## config.mk

```make
export PLATFORM = ihp-sg13g2
export DESIGN_NAME = mem_arbiter
export DESIGN_NICKNAME = d
export VERILOG_FILES = /design/src/rtl/calc_defs.sv /design/src/rtl/rr_pick.sv /design/src/rtl/mem_arbiter.sv
export SDC_FILE = /design/constraint.sdc
export NUM_CORES = 1
export LEC_CHECK = 0
export BUFFER_PORTS_ARGS = -buffer_cell sg13g2_buf_4
export CAP_MARGIN = 20
export CELL_PAD_IN_SITES_DETAIL_PLACEMENT = 1
export CELL_PAD_IN_SITES_GLOBAL_PLACEMENT = 1
export CORE_UTILIZATION = 33
export DETAILED_ROUTE_END_ITERATION = 16
export MAX_ROUTING_LAYER = Metal4
export PLACE_DENSITY = 0.87
export SLEW_MARGIN = 25
export SYNTH_ARGS = -nofsm -noshare
export SYNTH_HDL_FRONTEND = slang
export SYNTH_HIERARCHICAL = 1
export SYNTH_SLANG_ARGS = --single-unit
```

## constraint.sdc

```tcl
create_clock -name clk_i -period 1.3 [get_ports clk_i]
set_input_delay 0.065 -clock clk_i [delete_from_list [all_inputs] [get_ports clk_i]]
set_output_delay 0.065 -clock clk_i [all_outputs]
set_load 0.02 [all_outputs]
```

## src/rtl/calc_defs.sv

```systemverilog
// Shared definitions for the RAM-port arbiter: FSM encoding, default widths and display helper.
// Defining MEM_ARB_LOCK_EN adds a per-requester lock input that chains back-to-back transactions.
package calc_defs;

    typedef enum logic [1:0] {
        ARB_IDLE   = 2'd0,
        ARB_ADDR   = 2'd1,
        ARB_ACCESS = 2'd2,
        ARB_DONE   = 2'd3
    } arbState_e;

    localparam int DEFAULT_WORD_WIDTH = 16;
    localparam int DISP_WIDTH         = 4;

    function automatic logic [DISP_WIDTH-1:0] dispCode(arbState_e s);
        return {2'b00, s};
    endfunction

endpackage

```

## src/rtl/rr_pick.sv

```systemverilog
// Combinational round-robin selector: first asserted request at or after the pointer, wrapping.
module rr_pick #(
    parameter int NREQ = 4,
    parameter int PtrW = 2
) (
    input  logic [NREQ-1:0] req_i,
    input  logic [PtrW-1:0] ptr_i,
    output logic [NREQ-1:0] winner_o,
    output logic [PtrW-1:0] winIdx_o,
    output logic            valid_o
);

    // Walk the requesters starting at the pointer; the one extra bit of sum absorbs the wrap.
    always_comb begin
        logic [PtrW:0]   sum;
        logic [PtrW-1:0] cand;
        winner_o = '0;
        winIdx_o = '0;
        valid_o  = 1'b0;
        sum      = '0;
        cand     = '0;
        for (int k = 0; k < NREQ; k++) begin
            sum = {1'b0, ptr_i} + (PtrW+1)'(k);
            if (sum >= (PtrW+1)'(NREQ)) begin
                sum = sum - (PtrW+1)'(NREQ);
            end
            cand = sum[PtrW-1:0];
            if (!valid_o && req_i[cand]) begin
                valid_o        = 1'b1;
                winner_o[cand] = 1'b1;
                winIdx_o       = cand;
            end
        end
    end

endmodule

```

## src/rtl/mem_arbiter.sv

```systemverilog
// Round-robin arbiter sharing the AM/RAM port among NREQ requesters (IDLE/ADDR/ACCESS/DONE).
// Optional MEM_ARB_LOCK_EN: a locked owner with a held request re-enters ADDR directly from DONE.
module mem_arbiter
    import calc_defs::*;
#(
    parameter int NREQ       = 4,
    parameter int word_width = DEFAULT_WORD_WIDTH
) (
    input  logic                       clk_i,
    input  logic                       rst_ni,
    input  logic [NREQ-1:0]            req_i,
    input  logic [NREQ-1:0]            we_i,
    input  logic [NREQ*word_width-1:0] addr_i,
    input  logic [NREQ*word_width-1:0] wdata_i,
`ifdef MEM_ARB_LOCK_EN
    input  logic [NREQ-1:0]            lock_i,
`endif
    output logic [NREQ-1:0]            gnt_o,
    output logic [NREQ-1:0]            ack_o,
    output logic [word_width-1:0]      rdata_o,
    output logic [word_width-1:0]      mem_addr_o,
    output logic [word_width-1:0]      mem_wdata_o,
    input  logic [word_width-1:0]      mem_rdata_i,
    output logic                       am_we_o,
    output logic                       ram_oe_o,
    output logic                       ram_we_o,
    output logic                       busy_o,
    output logic [DISP_WIDTH-1:0]      disp_state_o
);

    localparam int PtrW = (NREQ > 1) ? $clog2(NREQ) : 1;

    arbState_e             state_q;
    logic [PtrW-1:0]       ptr_q;
    logic [PtrW-1:0]       owner_q;
    logic [NREQ-1:0]       gnt_q;
    logic [NREQ-1:0]       ack_q;
    logic                  weOwner_q;
    logic [word_width-1:0] rdata_q;
    logic [word_width-1:0] memAddr_q;
    logic [word_width-1:0] memWdata_q;
    logic                  amWe_q;
    logic                  ramOe_q;
    logic                  ramWe_q;

    logic [NREQ-1:0]       pickOneHot;
    logic [PtrW-1:0]       pickIdx;
    logic                  pickValid;
    logic [PtrW-1:0]       nextPtr;
    logic [word_width-1:0] addrArr  [NREQ];
    logic [word_width-1:0] wdataArr [NREQ];

    for (genvar g = 0; g < NREQ; g++) begin : gUnpack
        assign addrArr[g]  = addr_i[g*word_width +: word_width];
        assign wdataArr[g] = wdata_i[g*word_width +: word_width];
    end

    rr_pick #(
        .NREQ (NREQ),
        .PtrW (PtrW)
    ) uPick (
        .req_i    (req_i),
        .ptr_i    (ptr_q),
        .winner_o (pickOneHot),
        .winIdx_o (pickIdx),
        .valid_o  (pickValid)
    );

    assign nextPtr = (owner_q == PtrW'(NREQ-1)) ? '0 : owner_q + 1'b1;

    // Every output is a register set one state ahead, so nothing reaches the pins combinationally from req.
    always_ff @(posedge clk_i or negedge rst_ni) begin
        if (!rst_ni) begin
            state_q    <= ARB_IDLE;
            ptr_q      <= '0;
            owner_q    <= '0;
            gnt_q      <= '0;
            ack_q      <= '0;
            weOwner_q  <= 1'b0;
            rdata_q    <= '0;
            memAddr_q  <= '0;
            memWdata_q <= '0;
            amWe_q     <= 1'b0;
            ramOe_q    <= 1'b0;
            ramWe_q    <= 1'b0;
        end else begin
            case (state_q)
                ARB_IDLE: begin
                    if (pickValid) begin
                        state_q   <= ARB_ADDR;
                        gnt_q     <= pickOneHot;
                        owner_q   <= pickIdx;
                        weOwner_q <= we_i[pickIdx];
                        amWe_q    <= 1'b1;
                        memAddr_q <= addrArr[pickIdx];
                    end
                end
                ARB_ADDR: begin
                    state_q   <= ARB_ACCESS;
                    amWe_q    <= 1'b0;
                    memAddr_q <= '0;
                    if (weOwner_q) begin
                        ramWe_q    <= 1'b1;
                        memWdata_q <= wdataArr[owner_q];
                    end else begin
                        ramOe_q <= 1'b1;
                    end
                end
                ARB_ACCESS: begin
                    state_q    <= ARB_DONE;
                    ramOe_q    <= 1'b0;
                    ramWe_q    <= 1'b0;
                    memWdata_q <= '0;
                    ack_q      <= gnt_q;
                    rdata_q    <= weOwner_q ? '0 : mem_rdata_i;
                end
                ARB_DONE: begin
                    ack_q   <= '0;
                    rdata_q <= '0;
`ifdef MEM_ARB_LOCK_EN
                    // A locked owner keeps the grant and the pointer; fairness resumes on the first unlocked DONE.
                    if (lock_i[owner_q] && req_i[owner_q]) begin
                        state_q   <= ARB_ADDR;
                        weOwner_q <= we_i[owner_q];
                        amWe_q    <= 1'b1;
                        memAddr_q <= addrArr[owner_q];
                    end else
`endif
                    begin
                        state_q <= ARB_IDLE;
                        gnt_q   <= '0;
                        ptr_q   <= nextPtr;
                    end
                end
                default: state_q <= ARB_IDLE;
            endcase
        end
    end

    assign gnt_o        = gnt_q;
    assign ack_o        = ack_q;
    assign rdata_o      = rdata_q;
    assign mem_addr_o   = memAddr_q;
    assign mem_wdata_o  = memWdata_q;
    assign am_we_o      = amWe_q;
    assign ram_oe_o     = ramOe_q;
    assign ram_we_o     = ramWe_q;
    assign busy_o       = (state_q != ARB_IDLE);
    assign disp_state_o = dispCode(state_q);

endmodule

```

==> run_results.csv, run 1 <==
group,metric,value,unit
yosys,synth.cell_area,7340,um2
place,hpwlAfterDp,19400,um
cells_and_area,area_growth,61.2,%
floorplan,die_area,33900,um2
route,vias,4271,
cells_and_area,utilization,53.9,%
floorplan,n_tap_cell,0,
critical_path,slowest_stage,"dfrbpq_2",
timing,fin_skew,0.00643,ns
timing,tightestPinTransition,0.223,ns
floorplan,die_w,184,um
critical_path,critPathMaxStageDelay,0.24,ns
timing,timing.final.crit_share,97.7,%
critical_path,cp-end-kind,"register",
clock_network,h-tree-depth,4,
timing,max_slew_margin,91.1,%
cells_and_area,multi_input_area,3530,um2
yosys,ys_ff_latch,66,
global_route,gr-total-overflow,0,
power_and_ir_drop,powerDensity,986,nW/um2
route,dr.pass1.iters,4,
job,drv_cap,0,
critical_path,cp.buffers_inverters,2,
status,status,"complete, but fails checks",
worst_hold_path,hold_end,"mem_addr_o[12]",
worst_hold_path,holdPathStages,4,
worst_hold_path,hold_start,"addr_i[28]",
critical_path,reg2reg_slack,0.03,ns
floorplan,initial_core_util,33.4,%
cells_and_area,n_fill_cell,1458,
yosys,synthTopCellsByArea,"dfrbpq_1, mux2_1, nand3_1",
critical_path,rr_startpoint,"ptr_q[1]",
power_and_ir_drop,p_leak,672,nW
yosys,synth_top_area_share,44.1,%
clock_network,cts_root_buffer,"buf_8",
critical_path,crit_chain,"nand2b_1 -> a21oi_1 -> nor3_1 -> buf_2 -> and2_2 -> buf_4 -> nand3_1 -> nand3_1",
route,post-route-drc-count,0,
global_route,grt_max_degree,17,
place,gp_congestion,0.816,
route,viasPerCell,5.81,
floorplan,num_io_pins,218,
route,antenna_left,0,
timing,finalHoldViolations,0,
global_route,grt_antenna_before_repair,0,
power_and_ir_drop,finalPower,11.7,mW
route,wl_per_cell,32.6,um
timing,slew_violations,0,
global_route,grt_pass1_wl,35400,um
route,dr.first_iter.drc_count,219,
cells_and_area,final_cells,735,
cells_and_area,nets,877,
clock_network,cts_tree,"built",
yosys,ys_seq_area_share,44.1,%
floorplan,core-area,21900,um2
yosys,yosys.area.top_type,"dfrbpq_1",
cells_and_area,seqCellArea,3240,um2
timing,layout_min_cycle_time,1.27,ns
critical_path,r2r-end,"mem_addr_o[6]",
place,numPortBuffers,215,
critical_path,r2r_cells,8,
critical_path,critPathLaunchType,"register",
cells_and_area,diodes,0,
critical_path,worst_ep_required_time,1.47,ns
clock_network,insertion_delay,0.29,ns
floorplan,dieHeight,184,um
cells_and_area,drive_above_1_share,35.4,%
global_route,grt_usage,12.9,%
yosys,yosys.cell_types.count,30,
place,placed_cells,677,
power_and_ir_drop,ir_worst_vdd,35.2,mV
yosys,synthCells,428,
yosys,syn_avg_cell_area,17.1,um2
worst_hold_path,min_path_type,"in -> reg",
critical_path,worstPathArrival,1.44,ns
global_route,grt_pass1_vias,4766,
clock_network,cts.sinks,66,
critical_path,critical_path_class,"reg -> reg",
timing,drv_fanout,1,
timing,fmax,787,MHz
timing,setup_violations,0,
floorplan,rows,39,
critical_path,crit_path_frequent_cell,"nand3_1",
clock_network,cts_buffers,17,
route,wl,24000,um
clock_network,clk_path_buf_depth,2,
critical_path,crit_fanout,8,
status,failed_checks,"fanout limit",
clock_network,clkTransAtPathRegs,0.03,ns
critical_path,path_delay_family,"simple AND/OR/NAND/NOR gates",
yosys,yosys_warnings,4,
synthesized netlist by cell type, drive strengths merged:
library cell	number
nand4	16
nand3	97
mux4	1
a221oi	2
a21oi	11
and2	2
xor2	1
or2	2
inv	16
nor3	2
o21ai	27
nand2b	3
nand2	15
tielo	1
xnor2	1
a21o	22
a22oi	5
nor2b	19
dfrbpq	66
nor2	5
nand3b	5
mux2	67
buf	42
cells by family after synthesis:
kind of cell,Yosys count,share of synthesized area [%]
AOI/OAI and AO/OA,67,9.64
xor gates and xnor gates,2,0.396
buffers and inverters,58,7.79
DFF,66,44.1
muxes,68,17.1
other,1,0.0989
and+or+nand+nor,166,20.9
registers in the layout, summed over array words and instances, names as in the netlist:
| register | flops |
|---|---|
| ack_o | 4 |
| am_we_o | 1 |
| gnt_o | 4 |
| mem_addr_o | 16 |
| mem_wdata_o | 16 |
| owner_q | 2 |
| ptr_q | 2 |
| ram_oe_o | 1 |
| ram_we_o | 1 |
| rdata_o | 16 |
| state_q | 2 |
| weOwner_q | 1 |
cells in the final DEF, fill, tap and decap left out:
cell,count
buf_4,218
nand3_1,97
mux2_1,67
buf_1,66
dfrbpq_1,64
inv_1,30
o21ai_1,27
a21o_1,22
nor2b_1,19
dlygate4sd3_1,17
nand4_1,16
buf_16,16
nand2_1,14
buf_2,12
a21oi_1,10
nand3b_1,5
a22oi_1,5
buf_8,5
nor2_2,3
nor2_1,2
tielo,2
dfrbpq_2,2
or2_1,2
nand2b_1,2
nor3_1,2
a221oi_1,2
and2_1,1
nand2b_2,1
nand2_2,1
xor2_1,1
xnor2_1,1
mux4_1,1
and2_2,1
a21oi_2,1
worst max path at each step:
stage / startpoint / to / slack, ns / depth (start not counted)
global route: ptr_q[1] / mem_addr_o[1] / -0.09 / 8
detailed placement: ptr_q[1] / mem_addr_o[1] / -0.12 / 9
global placement: ptr_q[1] / mem_addr_o[3] / 0.09 / 8
CTS: ptr_q[1] / weOwner_q / 0.005 / 11
finish: ptr_q[1] / mem_addr_o[6] / 0.03 / 8
floorplan: ptr_q[1] / mem_addr_o[10] / 0.06 / 9
timing repair:
item,in CTS,in global routing
hold buffers,17,0
pin swaps,1,2
setup endpoints to repair,5,16
gates resized for setup,4,10
endpoints found under the hold margin,19,0
setup buffers,5,6
metal layers:
metal	vias to the layer above	global-route usage (%)	wire length, um
Metal4	0	0.0265	359
Metal1	2189	-	-
Metal3	53	15.2	11100
Metal5	-	-	0
Metal2	2029	22.8	12500
area by class of cell:
cell class	instances	share of cell area, %
repair buffers	317	34.9
clock buffers	17	6.34
clock inverters	14	0.645
flip-flops and latches	66	27.4
multi-input cells	303	29.9
inverters	16	0.737
tie cells	2	0.123
through the flow:
stage / setup TNS, ns / worst slack, ns / instance area, um2 / hold WS (ns)
5_1_grt: -0.856 / -0.0872 / 11800 / 0.0757
4_1_cts: 0 / 0.00549 / 11700 / 0.0651
2_1_floorplan: 0 / 0.0607 / 7340 / 0.162
3_3_place_gp: 0 / 0.0919 / 10600 / 0.252
3_5_place_dp: -0.479 / -0.121 / 10600 / 0.255
6_report: 0 / 0.0295 / 11800 / 0.0773
worst reg2reg max path: cells and delay by family, from the launching register on:
family / cells / stage delay [ns]
and+or+nand+nor: 5 / 0.57
buffers and inverters: 2 / 0.28
DFF: 1 / 0.24
AOI/OAI and AO/OA: 1 / 0.09
where the power goes:
group	internal [mW]	switching [mW]
Sequential	3.89	0.379
Combinational	2.41	2.33
Clock	1.87	0.776
Total	8.17	3.49
Power figures use the tool's default switching activity.
==> run 2: changes to the inputs <==
CELL_PAD_IN_SITES_DETAIL_PLACEMENT = 2   (was 1)
CELL_PAD_IN_SITES_GLOBAL_PLACEMENT = 2   (was 1)
CORE_UTILIZATION = 27   (was 33)
PLACE_DENSITY = 0.88   (was 0.87)
==> run 2 against run 1 <==
  * The run still ends with fanout limit unresolved
  * Combinational power rose by 3%
  * Routed wire length rose by 12%
  * Maximum frequency rose by 2.4%
==> run_results.csv, run 2 (same netlist as run 1, synthesis figures left out) <==
group,metric,value,unit
cells_and_area,area_growth,60.4,%
cells_and_area,drive_above_1_share,35.4,%
route,viasPerCell,5.93,
timing,tightestPinTransition,0.259,ns
global_route,grt_usage,12.2,%
critical_path,crit_chain,"buf_1 -> nand2_1 -> a21oi_1 -> nor3_1 -> buf_4 -> and2_2 -> buf_4 -> nand3_1 -> nand3_1",
place,gp_congestion,0.784,
worst_hold_path,hold_end,"mem_addr_o[8]",
cells_and_area,diodes,0,
route,antenna_left,0,
timing,max_slew_margin,89.7,%
timing,setup_ws,0.0595,ns
critical_path,critPathMaxStageDelay,0.21,ns
clock_network,cts_root_buffer,"buf_8",
route,wl_metal4,303,um
cells_and_area,n_fill_cell,1692,
floorplan,die_area,39900,um2
status,failed_checks,"fanout limit",
floorplan,rows,43,
place,numPortBuffers,215,
floorplan,die_w,200,um
critical_path,critical_path_class,"reg -> reg",
critical_path,critPathLaunchType,"register",
cells_and_area,final_cell_mix,"buf_4, nand3_1, mux2_1, dfrbpq_1, buf_1",
clock_network,cts_buffers,17,
clock_network,clk_path_buf_depth,2,
route,routed.top_layer,"Metal4",
place,post-place-ws,-0.00920,ns
power_and_ir_drop,powerDensity,1010,nW/um2
power_and_ir_drop,finalPower,11.8,mW
power_and_ir_drop,p_leak,1030,nW
clock_network,cts.sinks,66,
global_route,grt_pass1_wl,39300,um
clock_network,h-tree-depth,4,
timing,fin_tns_setup,0,ns
timing,drv_fanout,1,
critical_path,worst_ep_required_time,1.47,ns
route,wl,26700,um
clock_network,insertion_delay,0.29,ns
floorplan,dieHeight,200,um
worst_hold_path,holdPathStages,4,
global_route,grt_pass1_vias,4920,
timing,finalHoldViolations,0,
place,hpwlAfterDp,21900,um
timing,setup_violations,0,
global_route,gr-total-overflow,0,
critical_path,r2r-end,"mem_addr_o[12]",
critical_path,worstPathArrival,1.41,ns
timing,slew_violations,0,
cells_and_area,utilization,44.1,%
route,vias,4304,
job,drv_cap,0,
timing,fmax,806,MHz
floorplan,n_tap_cell,0,
floorplan,core-area,26700,um2
global_route,grt_max_degree,17,
critical_path,slowest_stage,"dfrbpq_2",
worst_hold_path,hold_start,"addr_i[24]",
critical_path,reg2reg_slack,0.06,ns
critical_path,crit_fanout,8,
route,dr.pass1.iters,4,
clock_network,cts_tree,"built",
route,dr.first_iter.drc_count,221,
route,post-route-drc-count,0,
critical_path,rr_startpoint,"ptr_q[1]",
route,wl_per_cell,36.8,um
floorplan,num_io_pins,218,
global_route,grt_antenna_before_repair,0,
timing,fin_skew,0.00480,ns
critical_path,cp-end-kind,"register",
critical_path,r2r_cells,9,
route,wl_metal3,12700,um
status,status,"complete, but fails checks",
timing,timing.final.crit_share,95.4,%
power_and_ir_drop,ir_worst_vdd,16.4,mV
clock_network,clkTransAtPathRegs,0.03,ns
floorplan,initial_core_util,27.5,%
cells_and_area,nets,868,
cells_and_area,final_common_cell,"buf_4",
worst_hold_path,min_path_type,"in -> reg",
timing,layout_min_cycle_time,1.24,ns
route,wl_metal2,13700,um
[run 2: cell types whose count changed in the layout (fill, tap and decap cells not counted), sizes merged]
cell  before  now
buf      317  308
[run 2: metrics by stage]
stage	hold slack (ns)	instances	cell area [um2]
6_report	0.0785	726	11800
5_1_grt	0.0686	726	11800
4_1_cts	0.0662	721	11700
3_5_place_dp	0.254	673	10600
3_3_place_gp	0.254	673	10600
2_1_floorplan	0.162	429	7340
[run 2: area by class of cell]
| class | instances | area [um2] | area share, % |
|---|---|---|---|
| sequential | 66 | 3240 | 27.5 |
| clock inverter | 14 | 76.2 | 0.648 |
| multi-input combinational | 303 | 3530 | 30.0 |
| inverter | 16 | 87.1 | 0.740 |
| tie | 2 | 14.5 | 0.123 |
| timing repair buffer | 308 | 4080 | 34.6 |
| clock buffer | 17 | 749 | 6.37 |
[run 2: worst max-delay path: cells and delay by family, from the launching register on]
| kind | cells | cell delay, ns |
|---|---|---|
| compound gates | 1 | 0.09 |
| buf+inv | 3 | 0.35 |
| flops | 1 | 0.21 |
| simple gates | 5 | 0.47 |
[run 2: per-layer routing]
metal / global-route usage, % / up-vias
Metal5: - / -
Metal4: 0.178 / 0
Metal3: 14.6 / 47
Metal2: 21.3 / 2080
Metal1: - / 2177
[run 2: worst max-delay path by stage]
stage,start,slack [ns],cells past startpoint,end
global placement,ptr_q[1],0.09,9,mem_addr_o[12]
CTS,ptr_q[1],0.01,8,mem_addr_o[2]
global route,ptr_q[1],-0.009,8,mem_addr_o[14]
finish,ptr_q[1],0.06,9,mem_addr_o[12]
detailed placement,ptr_q[1],-0.009,9,mem_addr_o[8]
floorplan,ptr_q[1],0.06,9,mem_addr_o[10]
[run 2: power breakdown]
part           internal [mW]  total (mW)  switching [mW]
Sequential              3.89        4.31           0.418
Combinational           2.41        4.87            2.46
Clock                   1.87        2.66           0.793
[run 2: repair_timing]
action,in CTS,in global routing
hold buffers,17,0
pin swaps,1,1
setup buffers,0,5
endpoints found under the setup margin,11,16
hold endpoints to repair,18,0
resized for setup,3,10
==> run 3: changes to the inputs <==
CAP_MARGIN = unset   (was 20)
REMOVE_ABC_BUFFERS = 1   (was unset)
clock period = 1.05 ns   (was 1.3 ns; I/O delays follow)
==> run 3 against run 2 <==
  * The run ends with fanout limit, setup timing unresolved
  * Critical path depth is 1 lower
  * Sequential share of layout area down 1.1 points
  * Total power increased by 29%
  * Cell area grew 4.1%
  * Clock skew grew 0.0032 ns
  * Sequential power grew 23%
  * Register-to-register slack worse by 0.20 ns
  * Core utilization up 1.8 points
  * Global-route usage shrank 0.31 points
  * Maximum frequency grew 4.1%
  * Count of clock-buffer cells in the layout unchanged
  * Critical endpoint unchanged
  * Largest power group unchanged
==> run_results.csv, run 3 (same netlist as run 1, synthesis figures left out) <==
group,metric,value,unit
cells_and_area,n_fill_cell,1670,
route,post-route-drc-count,0,
timing,holdWs,0.0577,ns
clock_network,h-tree-depth,4,
status,failed_checks,"fanout limit, setup timing",
cells_and_area,final_cell_area,12300,um2
floorplan,n_tap_cell,0,
cells_and_area,drive_above_1_share,40.0,%
timing,fin_tns_setup,-1.98,ns
cells_and_area,utilization,45.9,%
power_and_ir_drop,powerDensity,1250,nW/um2
floorplan,num_io_pins,218,
route,wl_per_cell,35.3,um
cells_and_area,multi_input_area,3570,um2
clock_network,cts_tree,"built",
critical_path,worstPathArrival,1.37,ns
clock_network,cts_root_buffer,"buf_8",
clock_network,cts.sinks,66,
floorplan,initial_core_util,27.5,%
floorplan,core-area,26700,um2
status,status,"complete, but fails checks",
power_and_ir_drop,p_leak,1020,nW
critical_path,crit_fanout,7,
global_route,gr-total-overflow,0,
place,post-place-ws,-0.228,ns
clock_network,insertion_delay,0.30,ns
worst_hold_path,min_path_type,"in -> reg",
timing,timing.final.crit_share,113,%
critical_path,cp-end-kind,"register",
floorplan,die_area,39900,um2
route,antenna_left,0,
clock_network,cts_buffers,17,
global_route,grt_pass1_vias,4850,
place,gp_congestion,0.764,
global_route,grt_antenna_before_repair,0,
timing,setup_ws,-0.142,ns
cells_and_area,diodes,0,
floorplan,dieHeight,200,um
power_and_ir_drop,finalPower,15.3,mW
timing,drv_fanout,1,
route,dr.first_iter.drc_count,201,
timing,finalHoldViolations,0,
timing,max_slew_margin,90.1,%
place,dpl_cell_area,10800,um2
cells_and_area,area_growth,67.0,%
timing,layout_min_cycle_time,1.19,ns
place,numPortBuffers,215,
job,drv_cap,0,
place,placed_cells,685,
critical_path,worst_ep_required_time,1.22,ns
route,viasPerCell,5.75,
critical_path,critPathLaunchType,"register",
cells_and_area,final_cell_mix,"buf_4, nand3_1, mux2_1, dfrbpq_1, buf_1",
critical_path,critical_path_class,"reg -> reg",
timing,setup_violations,17,
place,hpwlAfterDp,21300,um
route,wl,26300,um
clock_network,clk_path_buf_depth,2,
timing,grt_setup_unrepaired,"yes",
clock_network,clkTransAtPathRegs,0.03,ns
cells_and_area,final_common_cell,"buf_4",
global_route,grt_max_degree,17,
power_and_ir_drop,ir_worst_vdd,28.3,mV
floorplan,rows,43,
route,vias,4270,
cells_and_area,nets,885,
floorplan,die_w,200,um
cells_and_area,final_cells,743,
global_route,grt_usage,11.9,%
global_route,grt_pass1_wl,38700,um
cells_and_area,seqCellArea,3240,um2
route,dr.pass1.iters,4,
timing,slew_violations,0,
timing,tightestPinTransition,0.248,ns
timing,fin_skew,0.00797,ns
timing,fmax,839,MHz
-- run 3: final cells by class --
cell class                 instances  area share (%)
inverter                          16           0.726
multi-input combinational        303            29.2
tie                                2           0.118
timing repair buffer             325            36.8
sequential                        66            26.4
clock buffer                      17            6.12
clock inverter                    14           0.622
-- run 3: power breakdown --
| part | internal [mW] | switching (mW) | total [mW] |
|---|---|---|---|
| Clock | 2.32 | 0.986 | 3.30 |
| Combinational | 3.55 | 3.14 | 6.69 |
| Sequential | 4.83 | 0.480 | 5.31 |
-- run 3: final timing paths --
kind	endpoint	slack (ns)	startpoint	depth (start not counted)
hold / removal	mem_addr_o[11]	0.06	addr_i[11]	4
min in group asynchronous	mem_addr_o[6]	0.37	rst_ni	2
max in group asynchronous	rdata_o[12]	0.21	rst_ni	4
setup / recovery	mem_addr_o[12]	-0.14	ptr_q[1]	8
setup reg to reg	mem_addr_o[12]	-0.14	ptr_q[1]	8
hold reg to reg	am_we_o	0.31	am_we_o	2
-- run 3: layer usage --
metal	vias to the layer above	routed length (um)	track usage (%)	part of all wire, %
Metal1	2207	-	-	-
Metal2	2041	14700	22.1	56
Metal3	22	11400	13.3	44
Metal4	0	76	0	0.29
Metal5	-	0	-	0
-- run 3: worst max-delay path, stage by stage (launching register included) --
cell and delay [ns]:
dfrbpq_2 0.24, a21oi_2 0.07, o21ai_1 0.10, a22oi_1 0.13, buf_8 0.13, buf_8 0.09
mux2_1 0.14, nand3_1 0.10, nand3_1 0.07
-- run 3: what timing repair did --
action                                 CTS  global route
pin swaps                               16            10
resized for setup                       26            21
gates cloned                             0             0
setup buffers                            4             8
setup endpoints to repair               23            37
hold buffers                            17             0
endpoints found under the hold margin   20             0
